$ cat config.mk
export PLATFORM = ihp-sg13g2
export DESIGN_NAME = tdm_8to1_mux
export DESIGN_NICKNAME = d
export VERILOG_FILES = /design/src/rtl/tdm_8to1_mux.sv
export SDC_FILE = /design/constraint.sdc
export NUM_CORES = 1
export LEC_CHECK = 0
export ABC_AREA = 0
export BUFFER_PORTS_ARGS = -buffer_cell sg13g2_buf_4
export CAP_MARGIN = 20
export CORE_AREA = 17 17 80 83
export CTS_BUF_LIST = sg13g2_buf_16
export DETAILED_ROUTE_END_ITERATION = 10
export DIE_AREA = 0 0 97 100
export SLEW_MARGIN = 20
export SYNTH_ARGS = -nofsm -noshare
export SYNTH_HDL_FRONTEND = slang
export SYNTH_SLANG_ARGS = --single-unit
export TNS_END_PERCENT = 20
$ cat constraint.sdc
create_clock -name clk -period 1.2 [get_ports clk]
set_clock_uncertainty 0.2 [all_clocks]
set_input_delay 0.12 -clock clk [delete_from_list [all_inputs] [get_ports clk]]
set_output_delay 0.12 -clock clk [all_outputs]
set_load 0.01 [all_outputs]
$ cat src/rtl/tdm_8to1_mux.sv
// Sequential 8-to-1 TDM: captures eight channels on start and then drives them slot by slot with a 3-bit select.
// Optional frame parity output p is built only when TDM_MUX_PARITY_EN is defined.
module tdm_8to1_mux #(
  parameter int W    = 1,
  parameter int HOLD = 1
) (
  input  logic         clk,
  input  logic         rst,
  input  logic [W-1:0] i1,
  input  logic [W-1:0] i2,
  input  logic [W-1:0] i3,
  input  logic [W-1:0] i4,
  input  logic [W-1:0] i5,
  input  logic [W-1:0] i6,
  input  logic [W-1:0] i7,
  input  logic [W-1:0] i8,
  input  logic         start,
  output logic [W-1:0] y,
  output logic         s1,
  output logic         s2,
  output logic         s3,
  output logic         valid,
  output logic         busy,
`ifdef TDM_MUX_PARITY_EN
  output logic         done,
  output logic         p
`else
  output logic         done
`endif
);

  localparam int HW = (HOLD > 1) ? $clog2(HOLD) : 1;
  localparam logic [HW-1:0] HOLD_LAST = HW'(HOLD - 1);
  localparam logic [HW-1:0] HOLD_ONE  = HW'(1);

  typedef enum logic {IDLE, SCAN} stateT;

  stateT         r_state;
  logic [2:0]    r_slot;
  logic [HW-1:0] r_hold;
  logic [W-1:0]  r_shadow [8];

  logic [W-1:0]  w_inVec [8];
  logic          w_lastCycle;
  logic          w_capture;
  logic [2:0]    w_nextSlot;
  logic [HW-1:0] w_nextHold;
  logic          w_nextDone;
`ifdef TDM_MUX_PARITY_EN
  logic          w_parity;
  assign w_parity = ^{i1, i2, i3, i4, i5, i6, i7, i8};
`endif

  assign w_inVec[0] = i1;
  assign w_inVec[1] = i2;
  assign w_inVec[2] = i3;
  assign w_inVec[3] = i4;
  assign w_inVec[4] = i5;
  assign w_inVec[5] = i6;
  assign w_inVec[6] = i7;
  assign w_inVec[7] = i8;

  // The final cycle of slot 7 is the only point where a busy block accepts a new start.
  assign w_lastCycle = (r_state == SCAN) && (r_slot == 3'd7) && (r_hold == HOLD_LAST);
  assign w_capture   = start && ((r_state == IDLE) || w_lastCycle);

  always_comb begin
    w_nextSlot = r_slot;
    w_nextHold = r_hold + HOLD_ONE;
    if (r_hold == HOLD_LAST) begin
      w_nextSlot = r_slot + 3'd1;
      w_nextHold = '0;
    end
    w_nextDone = (w_nextSlot == 3'd7) && (w_nextHold == HOLD_LAST);
  end

  // Outputs are loaded with the value of the coming cycle, so y/s already show slot 0 right after capture.
  always_ff @(posedge clk) begin
    if (rst) begin
      r_state <= IDLE;
      r_slot  <= '0;
      r_hold  <= '0;
      for (int k = 0; k < 8; k++) r_shadow[k] <= '0;
      y            <= '0;
      {s1, s2, s3} <= 3'b000;
      valid        <= 1'b0;
      busy         <= 1'b0;
      done         <= 1'b0;
`ifdef TDM_MUX_PARITY_EN
      p            <= 1'b0;
`endif
    end else if (w_capture) begin
      r_state      <= SCAN;
      r_slot       <= '0;
      r_hold       <= '0;
      r_shadow     <= w_inVec;
      y            <= i1;
      {s1, s2, s3} <= 3'b000;
      valid        <= 1'b1;
      busy         <= 1'b1;
      done         <= 1'b0;
`ifdef TDM_MUX_PARITY_EN
      p            <= w_parity;
`endif
    end else if (r_state == SCAN) begin
      if (w_lastCycle) begin
        r_state <= IDLE;
        valid   <= 1'b0;
        busy    <= 1'b0;
        done    <= 1'b0;
`ifdef TDM_MUX_PARITY_EN
        p       <= 1'b0;
`endif
      end else begin
        r_slot       <= w_nextSlot;
        r_hold       <= w_nextHold;
        y            <= r_shadow[w_nextSlot];
        {s1, s2, s3} <= w_nextSlot;
        done         <= w_nextDone;
      end
    end
  end

endmodule

# Yosys cells after proc, flatten, opt, wreduce, memory -nomap -nowiden
# Index checks and enable logic that the tools add are counted.
[word_totals] ramBits=0 ff_bits=19 elab_cells=54 mem_count=0 rom_bits=0 latch_bits=0 output_inout_bits=7 in_bits=11
[op_classes] order_cmp=1 n_addsub=2 shift=0 n_bitwise=5 eq_ne=3 muxes=15 n_reduce_logical=11 n_div=0 multipliers=0
[op_table] cell="$mux W1" count=13
[op_table] cell="$eq A3 B3 Y1 const B" count=2
[op_table] cell="$reduce_and A2 Y1" count=3
[op_table] cell="$ge A4 B4 Y1 const B" count=1
[op_table] cell="$logic_and A1 B1 Y1" count=4
[op_table] cell="$not A1 Y1" count=4
[op_table] cell="$not A3 Y4" count=1
[op_table] cell="$reduce_bool A2 Y1" count=2
[op_table] cell="$add A3 B1 Y3 const B" count=1
[op_table] cell="$bmux W1 S3" count=1
[op_table] cell="$mux W3" count=1
[op_table] cell="$ne A2 B1 Y1 const B" count=1
[op_table] cell="$reduce_or A2 Y1" count=1
[op_table] cell="$add A1 B1 Y1 const B" count=1
[op_table] cell="$logic_or A1 B1 Y1" count=1

# Longest topological paths before layout
# Gate-level depths: netlist of the first run.
[logic_depth] word_depth=9 depth_mapped=6

# Least setup slack after synthesis of the first run
# Ideal clock, no wire load.
[synth_path] path_type="reg2reg" from="register r_slot[1]" to="register r_shadow[2] (netlist bit)" path_slack_ns=0.127 period_less_slack_ns=1.073 path_stages_with_launch=6 arrival_ns=0.747 path_cell_list="dfrbpq_1 -> buf_16 -> nand3_1 -> a21oi_2 -> nand2_1 -> a21oi_2"
[synth_via] elab_chain_len=5
[synth_lines] element="from (decl)" line_no="39" rtl="logic [2:0] r_slot;"
[synth_lines] element="from (signal assigned)" line_no="115" rtl="r_slot <= w_nextSlot;"
[synth_lines] element="$eq A3 B3 Y1" line_no="64" rtl="assign w_lastCycle = (r_state == SCAN) && (r_slot == 3'd7) && (r_hold == HOLD_LAST);"
[synth_lines] element="$logic_and A1 B1 Y1 (2 in a row)" line_no="64"
[synth_lines] element="$logic_or A1 B1 Y1" line_no="65" rtl="assign w_capture = start && ((r_state == IDLE) || w_lastCycle);"
[synth_lines] element="$logic_and A1 B1 Y1" line_no="65"
[synth_lines] element="to (signal assigned)" line_no="96" rtl="r_shadow <= w_inVec;"
[synth_lines] element="to (decl)" line_no="41" rtl="logic [W-1:0] r_shadow [8];"
# Every way passes these cells.
# A chain may end at the register's enable or synchronous reset.

# Worst setup path after layout of the first run
[layout_path] from="register r_state" to="register r_shadow[2] (netlist bit)"
[layout_via] elab_chain_len=4
[layout_lines] element="from (decl)" line_no="38" rtl="stateT r_state;"
[layout_lines] element="from (signal assigned)" line_no="80" rtl="r_state <= IDLE;"
[layout_lines] element="from (signal assigned)" line_no="93" rtl="r_state <= SCAN;"
[layout_lines] element="from (signal assigned)" line_no="107" rtl="r_state <= IDLE;"
[layout_lines] element="$logic_and A1 B1 Y1 (2 in a row)" line_no="64"
[layout_lines] element="$logic_or A1 B1 Y1 (*)" line_no="65"
[layout_lines] element="$logic_and A1 B1 Y1 (*)" line_no="65"
# Every way passes the cells marked *; elsewhere a longest branch is shown, timed or not.

==> flow_metrics.env, run 1 <==
export IMPL_cp_top_family="buffers and inverters"
export IMPL_clkPwrFrac_pct=38.4
export IMPL_taps=0
export IMPL_synth_most_common_cell="nand2_1"
export IMPL_fp_dieW_microns=97
export IMPL_combPwrFrac_pct=9.1
export IMPL_gr_total_overflow=0
export IMPL_seqCellArea_sq_um=689
export IMPL_dp_cells=118
export IMPL_cp_max_fo=7
export IMPL_worstPathRequired_ns=1.00
export IMPL_cts_reportedPaths_clkPinSlew_ns=0.02
export IMPL_path_buf_inv=2
export IMPL_die_area_sq_um=9700
export IMPL_synthCells=87
export IMPL_synth_distinct_cells=27
export IMPL_synth_top_flop_cell="dfrbpq_1"
export IMPL_dp_hpwl_microns=1930
export IMPL_cts_buffer_depth=2
export IMPL_tns_ns=0
export IMPL_critical_path_max_stage_delay_ns=0.24
export IMPL_swShare_pct=14.9
export IMPL_outcome="completed"
export IMPL_p_seq_share_pct=52.5
export IMPL_hold_path_class="primary input to flip-flop"
export IMPL_rows=16
export IMPL_grt_pass1_vias=714
export IMPL_ys_seq_area_share_pct=45.8
export IMPL_clk_insertion_delay_late_ns=0.12
export IMPL_pin_count=18
export IMPL_area_growth_pct=36.8
export IMPL_multi_input_area_sq_um=635
export IMPL_finalCritPeriodShare_pct=93.5
export IMPL_preCtsSetupSlack_ns=0.0338
export IMPL_cts_tree="built"
export IMPL_io_buffers=17
export IMPL_cts_buffers=3
export IMPL_antenna_found_initial=0
export IMPL_stdcell_count=131
export IMPL_wl_metal2_microns=1460
export IMPL_setup_viol=0
export IMPL_clock_root_buffer="buf_16"
export IMPL_ctsHtreeMaxLevel=1
export IMPL_synth_area_sq_um=1500
export IMPL_crit_path_start_kind="flip-flop"
export IMPL_vias_per_cell=5.19
export IMPL_worst_slew_pin_slew_ns=0.175
export IMPL_num_vias=680
export IMPL_power_net_switching_w=0.000192
export IMPL_drtAntennaViolNets=0
export IMPL_peakVddDrop_mv=3.41
export IMPL_synth_seq_cells=14
export IMPL_arrival_ns=0.92
export IMPL_total_power_w=0.00128
export IMPL_core_area_sq_um=3770
export IMPL_drv_fanout=0
export IMPL_placedInstanceArea_sq_um=1750
export IMPL_initial_core_util_pct=39.7
export IMPL_min_period_ns=1.12
export IMPL_ys_top_cells_by_area="dfrbpq_1 46%, nand2_1 9.2%, a21oi_2 7.8%"
export IMPL_crit_type="flip-flop to flip-flop"
export IMPL_p_per_area_nw_per_um2=626
export IMPL_synth_top_area_share_pct=45.8
export IMPL_design_area_sq_um=2050
export IMPL_slowest_stage="dfrbpq_1"
export IMPL_routed_wl_metal3_microns=1120
export IMPL_maxCapViolations=0
export IMPL_wl_microns=2600
export IMPL_wl_per_cell_microns=19.9
export IMPL_crit_chain="inv_1, o21ai_1, buf_1, nand2_1, a21oi_2"
export IMPL_fp_dieH_microns=100
export IMPL_fill_cells=213
export IMPL_slew_violations=0
export IMPL_drt_iter0_drc=77
export IMPL_fmax_ghz=0.891
export IMPL_cts_sinks=14
export IMPL_place_congestion=0.455
export IMPL_syn_area_per_cell_sq_um=17.2
export IMPL_endpoint_kind="flip-flop"
export IMPL_nets=144
export IMPL_yosysTopAreaCell="dfrbpq_1"
export IMPL_metal4_length_microns=26
export IMPL_grt_max_degree=9
export IMPL_finalWorstSetupSlack_ns=0.0777
export IMPL_yosys_top_cells_count="19 x nand2_1, 14 x dfrbpq_1, 8 x a21oi_2, 5 x nor2_1, 4 x a21oi_1"
export IMPL_drt_pre_antenna_iters=3
export IMPL_yosysWarnings=1
export IMPL_antenna_cells=0
export IMPL_grt_usage_pct=4.17
export IMPL_drc_errors=0
export IMPL_power_leakage_nw=123
export IMPL_p_int_w=0.00109
export IMPL_slew_limit_headroom_pct=93.0
export IMPL_grt_pass1_wl_microns=4310
export IMPL_finalHoldViolations=0
export IMPL_drive_above_1_share_pct=27.5
[per-layer routing]
layer | GRT usage [%] | vias to the layer above | share of wire (%)
Metal1 | - | 377 | -
Metal2 | 11.4 | 297 | 56
Metal3 | 6.08 | 6 | 43
Metal4 | 0 | 0 | 1.0
Metal5 | 0 | - | 0
[cell families (layout without fill, tap and decap cells)]
| family | Yosys count | count (layout) | synth area share, % |
|---|---|---|---|
| and+or+nand+nor | 36 | 36 | 20.0 |
| AOI/OAI and AO/OA | 22 | 22 | 17.9 |
| DFF | 14 | 14 | 45.8 |
| buffers and inverters | 10 | 41 | 11.3 |
| xor gates and xnor gates | 2 | 2 | 1.94 |
| muxes | 2 | 2 | 2.55 |
| other | 1 | 14 | 0.485 |
[state kept, by name, indices dropped and copies added, names as in the netlist]
signal / flops
r_state: 1
s1: 1
y: 1
busy: 1
done: 1
r_slot: 2
r_shadow: 7
[repair_timing]
item | 4_1_cts | 5_1_grt
resized for setup | 0 | 3
endpoints found under the hold margin | 13 | 0
setup buffers | 0 | 1
hold buffers | 9 | 0
setup endpoints to repair | 0 | 8
[final cells by class]
type / instances / area share (%)
inverter: 3 / 0.797
sequential: 14 / 33.7
tie: 14 / 4.96
multi-input combinational: 62 / 31.0
clock buffer: 3 / 6.64
timing repair buffer: 35 / 22.9
[per-stage QoR]
stage / util, % / hold WS, ns
after CTS: 53.8 / 0.0571
after global routing: 54.3 / 0.0950
after floorplan: - / -0.0301
final: 54.3 / 0.0616
after global placement: 46.3 / 0.0804
after detailed placement: 46.3 / 0.0837
[tightest hold or removal path, delay by kind of cell]
family	cells	cell delay, ns
AO/OA/AOI/OAI	2	0.11
buffers and inverters	1	0.09
AND/OR/NAND/NOR	1	0.03
[worst paths after layout]
| path | start | endpoint | slack (ns) | depth (start not counted) |
|---|---|---|---|---|
| max | r_state | r_shadow[2] | 0.08 | 5 |
| min | start | r_slot[0] | 0.06 | 4 |
| max reg2reg | r_state | r_shadow[2] | 0.08 | 5 |
| min reg2reg | r_shadow[4] | r_shadow[4] | 0.11 | 2 |
[power by group through the flow]
| stage | Sequential (W) | Clock [W] | Combinational, W |
|---|---|---|---|
| 6_report | 0.000673 | 0.000493 | 0.000117 |
| 5_1_grt | 0.000675 | 0.000524 | 0.000129 |
| 4_1_cts | 0.000671 | 0.000506 | 0.000117 |
| 3_5_place_dp | 0.000676 | 0 | 0.0000979 |
| 3_3_place_gp | 0.000676 | 0 | 0.0000969 |
| 2_1_floorplan | 0.000672 | 0 | 0.0000662 |
[layout by cell type (no fill, tap or decap)]
master	synthesis	layout
nand2_1	19	19
buf_4	1	18
tiehi	1	14
dfrbpq_1	14	12
dlygate4sd3_1	0	9
a21oi_2	8	8
buf_1	2	6
nor2_1	5	5
a21oi_1	4	4
inv_1	3	3
o21ai_1	3	3
nand2b_1	3	3
a22oi_1	3	3
a221oi_1	3	3
buf_16	2	3
nand3_1	2	2
nor2b_1	2	2
nand3b_1	2	2
buf_2	1	2
dfrbpq_2	0	2
and3_2	1	1
xor2_1	1	1
xnor2_1	1	1
and2_1	1	1
mux2_2	1	1
mux2_1	1	1
nand2b_2	1	1
a21o_1	1	1
No activity file was read; power rests on OpenSTA's default activity.
==> run 2, diff against run 1 <==
PLACE_DENSITY_LB_ADDON = 0.2   (was default)
==> run 2 against run 1 <==
Effect of this change:
- wire length up 1.6%
- critical path depth decreased by 1
- register-to-register slack got worse by 0.02 ns
- sequential power is essentially flat
- flip-flop and latch count did not move
- critical path type unchanged
- critical endpoint is now r_shadow[0]
==> flow_metrics.env, run 2 (synthesis gave the netlist of run 1 again) <==
export IMPL_dp_hpwl_microns=1950
export IMPL_utilization_pct=54.2
export IMPL_ctsHtreeMaxLevel=1
export IMPL_cts_buffers=3
export IMPL_setup_viol=0
export IMPL_hold_path_class="primary input to flip-flop"
export IMPL_grt_pass1_wl_microns=4280
export IMPL_worstHoldEndpoint="r_slot[1]"
export IMPL_hold_start="start"
export IMPL_min_period_ns=1.14
export IMPL_grt_pass1_vias=690
export IMPL_crit_path_start_kind="flip-flop"
export IMPL_antenna_cells=0
export IMPL_vias_per_cell=5.39
export IMPL_fp_dieH_microns=100
export IMPL_mostFrequentLayoutCells="19 x nand2_1, 17 x buf_4, 14 x tiehi"
export IMPL_largest_reg_flops=7
export IMPL_clock_root_buffer="buf_16"
export IMPL_reg_top3="r_shadow x7, r_slot x2"
export IMPL_wl_metal2_microns=1440
export IMPL_gr_total_overflow=0
export IMPL_finalHoldViolations=0
export IMPL_wl_per_cell_microns=20.0
export IMPL_layout_commonest_cell="nand2_1"
export IMPL_drive_above_1_share_pct=25.0
export IMPL_worst_slew_pin_slew_ns=0.237
export IMPL_drtAntennaViolNets=0
export IMPL_nets=145
export IMPL_finalCritPeriodShare_pct=94.9
export IMPL_p_per_area_nw_per_um2=629
export IMPL_wl_microns=2640
export IMPL_antenna_found_initial=0
export IMPL_endpoint_kind="flip-flop"
export IMPL_maxCapViolations=0
export IMPL_metal4_length_microns=44
export IMPL_cts_sinks=14
export IMPL_drv_fanout=0
export IMPL_pin_count=18
export IMPL_reg2reg_slack_ns=0.06
export IMPL_die_area_sq_um=9700
export IMPL_cts_buffer_depth=2
export IMPL_peakVddDrop_mv=7.43
export IMPL_r2r_cells=4
export IMPL_drt_pre_antenna_iters=4
export IMPL_outcome="completed"
export IMPL_crit_type="flip-flop to flip-flop"
export IMPL_arrival_ns=0.93
export IMPL_cts_tree="built"
export IMPL_routed_wl_metal3_microns=1160
export IMPL_core_area_sq_um=3770
export IMPL_grt_usage_pct=4.15
export IMPL_cts_reportedPaths_clkPinSlew_ns=0.02
export IMPL_taps=0
export IMPL_holdPathStages=4
export IMPL_place_congestion=0.455
export IMPL_r2r_start="s1"
export IMPL_rows=16
export IMPL_worstPathRequired_ns=0.99
export IMPL_drt_iter0_drc=79
export IMPL_power_leakage_nw=124
export IMPL_io_buffers=17
export IMPL_grt_max_degree=9
export IMPL_cp_max_fo=8
export IMPL_fmax_ghz=0.878
export IMPL_num_vias=712
export IMPL_slew_limit_headroom_pct=90.5
export IMPL_placedInstanceArea_sq_um=1750
export IMPL_area_growth_pct=36.6
export IMPL_design_area_sq_um=2040
export IMPL_clk_insertion_delay_late_ns=0.12
export IMPL_initial_core_util_pct=39.7
export IMPL_fp_dieW_microns=97
export IMPL_drc_errors=0
export IMPL_slew_violations=0
export IMPL_r2r_end="r_shadow[0]"
export IMPL_largest_register="r_shadow"
## run 2: changes by cell type in the layout (fill, tap and decap cells not counted), sizes merged
cell  previous run  this run
buf             29        30
## run 2: timing repair
| item | CTS | global route |
|---|---|---|
| hold buffers | 9 | 0 |
| endpoints found under the hold margin | 13 | 0 |
| resized for setup | 0 | 2 |
| setup buffers | 0 | 1 |
| setup endpoints to repair | 0 | 8 |
## run 2: where the power goes
group,switching (W),internal [W]
clock,0.000132,0.000364
combinational,0.0000521,0.0000674
sequential,0.0000109,0.000660
## run 2: metrics by stage
stage          power (W)  TNS [ns]  hold slack, ns  cells  worst slack, ns
6_report         0.00129         0          0.0580    132           0.0609
3_5_place_dp    0.000775         0          0.0859    119           0.0351
4_1_cts          0.00129         0          0.0544    131           0.0138
5_1_grt          0.00133   -0.0161          0.0744    132         -0.00610
2_1_floorplan   0.000738         0         -0.0301    100            0.127
3_3_place_gp    0.000774         0          0.0884    119           0.0496
## run 2: final cells by class
cell class	instances	area [sq um]
Inverter	3	16.3
Timing Repair Buffer	36	468
Clock buffer	3	136
Tie cell	14	102
Sequential cell	14	688
Multi-Input combinational cell	62	635
Fill cell	205	1730
## run 2: worst max-delay path by stage
| stage | from | cells after the start | to | slack (ns) |
|---|---|---|---|---|
| 2_1_floorplan | r_slot[1] | 5 | r_shadow[2] | 0.13 |
| 3_3_place_gp | r_slot[1] | 4 | r_shadow[0] | 0.05 |
| 3_5_place_dp | r_slot[0] | 4 | r_shadow[0] | 0.04 |
| 4_1_cts | r_slot[0] | 4 | r_shadow[0] | 0.01 |
| 5_1_grt | r_slot[1] | 4 | r_shadow[1] | -0.006 |
| 6_report | s1 | 4 | r_shadow[0] | 0.06 |
## run 2: metal layers
metal	part of all wire, %	track usage (%)
Metal5	0	0
Metal4	1.7	0
Metal3	44	5.81
Metal2	54	11.7
## run 2: worst max-delay path, stage by stage, from the launching register on
cell and delay [ns]:
dfrbpq_1 0.25, nand3_1 0.20, a21oi_2 0.19, nand2_1 0.11, a21oi_2 0.06
==> run 3, diff against run 2 <==
ABC_AREA = 1   (was 0)
==> run 3 against run 2 <==
Effect of this change:
- wire length down 9.4%
- power up 26%
- first-iteration DRC count down 61%
- critical path depth up 2
- die area unchanged
- critical path type is now primary input to flip-flop
- largest power group is now the clock network
==> flow_metrics.env, run 3 <==
export IMPL_crit_chain="dlygate4sd3_1, buf_4, inv_1, buf_1, o21ai_1, a21oi_1"
export IMPL_wl_per_cell_microns=17.3
export IMPL_cts_tree="built"
export IMPL_drc_errors=0
export IMPL_taps=0
export IMPL_p_int_w=0.00138
export IMPL_largest_reg_flops=8
export IMPL_total_power_w=0.00162
export IMPL_drv_fanout=0
export IMPL_drive_above_1_share_pct=23.2
export IMPL_grt_max_degree=9
export IMPL_setup_viol=0
export IMPL_startpoint="rst"
export IMPL_cp_depth=6
export IMPL_cts_sinks=15
export IMPL_fmax_ghz=0.886
export IMPL_placedInstanceArea_sq_um=1720
export IMPL_nets=150
export IMPL_r2r_cells=8
export IMPL_mostFrequentLayoutCells="17 x buf_4, 15 x dfrbpq_1, 15 x tiehi"
export IMPL_num_vias=654
export IMPL_hold_start="i4"
export IMPL_synth_area_sq_um=1360
export IMPL_fp_dieH_microns=100
export IMPL_drt_iter0_drc=31
export IMPL_largest_register="r_shadow"
export IMPL_cp_top_family="buffers and inverters"
export IMPL_utilization_pct=55.3
export IMPL_grt_setup_unrepaired="true"
export IMPL_r2r_start="r_slot[0]"
export IMPL_yosysTopAreaCell="dfrbpq_1"
export IMPL_crit_type="primary input to flip-flop"
export IMPL_p_per_area_nw_per_um2=777
export IMPL_ys_top_cells_by_area="dfrbpq_1 54%, a21oi_1 9.4%, nand2_1 5.4%"
export IMPL_slowest_stage="dlygate4sd3_1"
export IMPL_grt_pass1_wl_microns=4150
export IMPL_dp_hpwl_microns=1890
export IMPL_path_buf_inv=4
export IMPL_finalHoldViolations=0
export IMPL_critical_path_max_stage_delay_ns=0.37
export IMPL_ctsHtreeMaxLevel=2
export IMPL_ys_seq_area_share_pct=54.2
export IMPL_slew_limit_headroom_pct=93.6
export IMPL_cts_buffers=5
export IMPL_drt_pre_antenna_iters=4
export IMPL_area_growth_pct=54.1
export IMPL_antenna_found_initial=0
export IMPL_rows=16
export IMPL_arrival_ns=0.93
export IMPL_synth_top_flop_cell="dfrbpq_1"
export IMPL_power_net_switching_w=0.000242
export IMPL_die_area_sq_um=9700
export IMPL_synthCells=89
export IMPL_pin_count=18
export IMPL_yosys_top_cells_count="15 x dfrbpq_1, 14 x a21oi_1, 13 x inv_1, 10 x nand2_1"
export IMPL_grt_usage_pct=4.21
export IMPL_endpoint_kind="flip-flop"
export IMPL_stdcell_count=138
export IMPL_synth_most_common_cell="dfrbpq_1"
export IMPL_grt_pass1_vias=727
export IMPL_initial_core_util_pct=35.9
export IMPL_clkPwrFrac_pct=48.5
export IMPL_layout_commonest_cell="buf_4"
export IMPL_synth_seq_cells=15
export IMPL_slew_violations=0
export IMPL_design_area_sq_um=2090
export IMPL_min_period_ns=1.13
export IMPL_clk_insertion_delay_late_ns=0.13
export IMPL_worst_slew_pin_slew_ns=0.161
export IMPL_p_seq_share_pct=44.7
export IMPL_cts_buffer_depth=2
export IMPL_finalCritPeriodShare_pct=94.1
export IMPL_swShare_pct=14.9
export IMPL_gr_total_overflow=0
export IMPL_crit_path_start_kind="primary input"
export IMPL_place_congestion=0.460
export IMPL_yosysWarnings=1
export IMPL_antenna_cells=0
export IMPL_vias_per_cell=4.74
export IMPL_dp_cells=124
export IMPL_drtAntennaViolNets=0
export IMPL_core_area_sq_um=3770
export IMPL_synth_distinct_cells=17
export IMPL_syn_area_per_cell_sq_um=15.2
export IMPL_maxCapViolations=0
export IMPL_power_leakage_nw=120
export IMPL_worstPathRequired_ns=1.00
export IMPL_cp_max_fo=7
export IMPL_clock_root_buffer="buf_16"
export IMPL_combPwrFrac_pct=6.9
export IMPL_reg_top3="r_shadow x8, r_slot x2"
export IMPL_hold_path_class="primary input to flip-flop"
export IMPL_holdPathStages=3
export IMPL_synth_top_area_share_pct=54.2
export IMPL_peakVddDrop_mv=5.16
export IMPL_io_buffers=17
export IMPL_outcome="completed"
export IMPL_fp_dieW_microns=97
export IMPL_wl_microns=2390
export IMPL_cts_reportedPaths_clkPinSlew_ns=0.02
## run 3: cell types whose count changed after synthesis, sizes merged, moves of 5 or more
| cell | previous run | this run |
|---|---|---|
| nand2 | 19 | 14 |
| buf | 7 | 2 |
| inv | 3 | 14 |
| nand3 | 2 | 7 |
| o21ai | 3 | 8 |
## run 3: cell type report
class	count	area (sq um)
clock buffer	5	227
fill	220	1690
inverter	14	79.8
multi-input combinational	57	504
tie	15	109
timing repair buffer	31	428
sequential	15	735
clock inverter	1	5.44
## run 3: repair_timing
item                                    in CTS  in global routing
endpoints found under the hold margin       10                  0
hold buffers                                 8                  0
setup buffers                                0                  0
endpoints found under the setup margin       0                  7
gates resized for setup                      0                  5
## run 3: path summary, 6_finish.rpt
kind	end	slack [ns]
setup / recovery	r_shadow[0]	0.07
hold / removal	r_shadow[4]	0.01
setup reg to reg	r_shadow[4]	0.10
hold reg to reg	r_shadow[1]	0.08
## run 3: cell families (layout without fill, tap and decap cells)
family | count (synthesis) | count (layout) | share of synthesized area [%]
compound gates | 22 | 22 | 14.7
xor+xnor | 2 | 2 | 2.14
buf+inv | 16 | 51 | 8.03
flops | 15 | 15 | 54.2
other cells | 1 | 15 | 0.535
simple gates | 33 | 33 | 20.3
## run 3: per-stage QoR
step | hold slack, ns | TNS [ns] | worst slack [ns]
after CTS | 0.0124 | 0 | 0.0252
after detailed placement | 0.0666 | 0 | 0.0617
after global placement | 0.0689 | 0 | 0.0646
final | 0.0107 | 0 | 0.0712
after global routing | 0.0231 | -0.000978 | -0.000978
after floorplan | -0.0273 | 0 | 0.0508
## run 3: per-layer routing
| metal | vias up | wire (microns) | GRT usage, % |
|---|---|---|---|
| Metal5 | - | 0 | 0 |
| Metal4 | 0 | 19 | 0 |
| Metal3 | 6 | 970 | 6.19 |
| Metal2 | 267 | 1400 | 11.5 |
| Metal1 | 381 | - | - |
## run 3: power by group through the flow
stage | Sequential, W | Combinational, W | Clock (W)
6_report | 0.000724 | 0.000111 | 0.000786
5_1_grt | 0.000727 | 0.000127 | 0.000820
4_1_cts | 0.000725 | 0.000110 | 0.000800
3_5_place_dp | 0.000729 | 0.0000934 | 0
3_3_place_gp | 0.000728 | 0.0000921 | 0
2_1_floorplan | 0.000729 | 0.0000494 | 0
## run 3: worst min-delay path, stage by stage
cell and delay [ns]:
buf_4 0.06, o21ai_1 0.09, a21oi_1 0.03
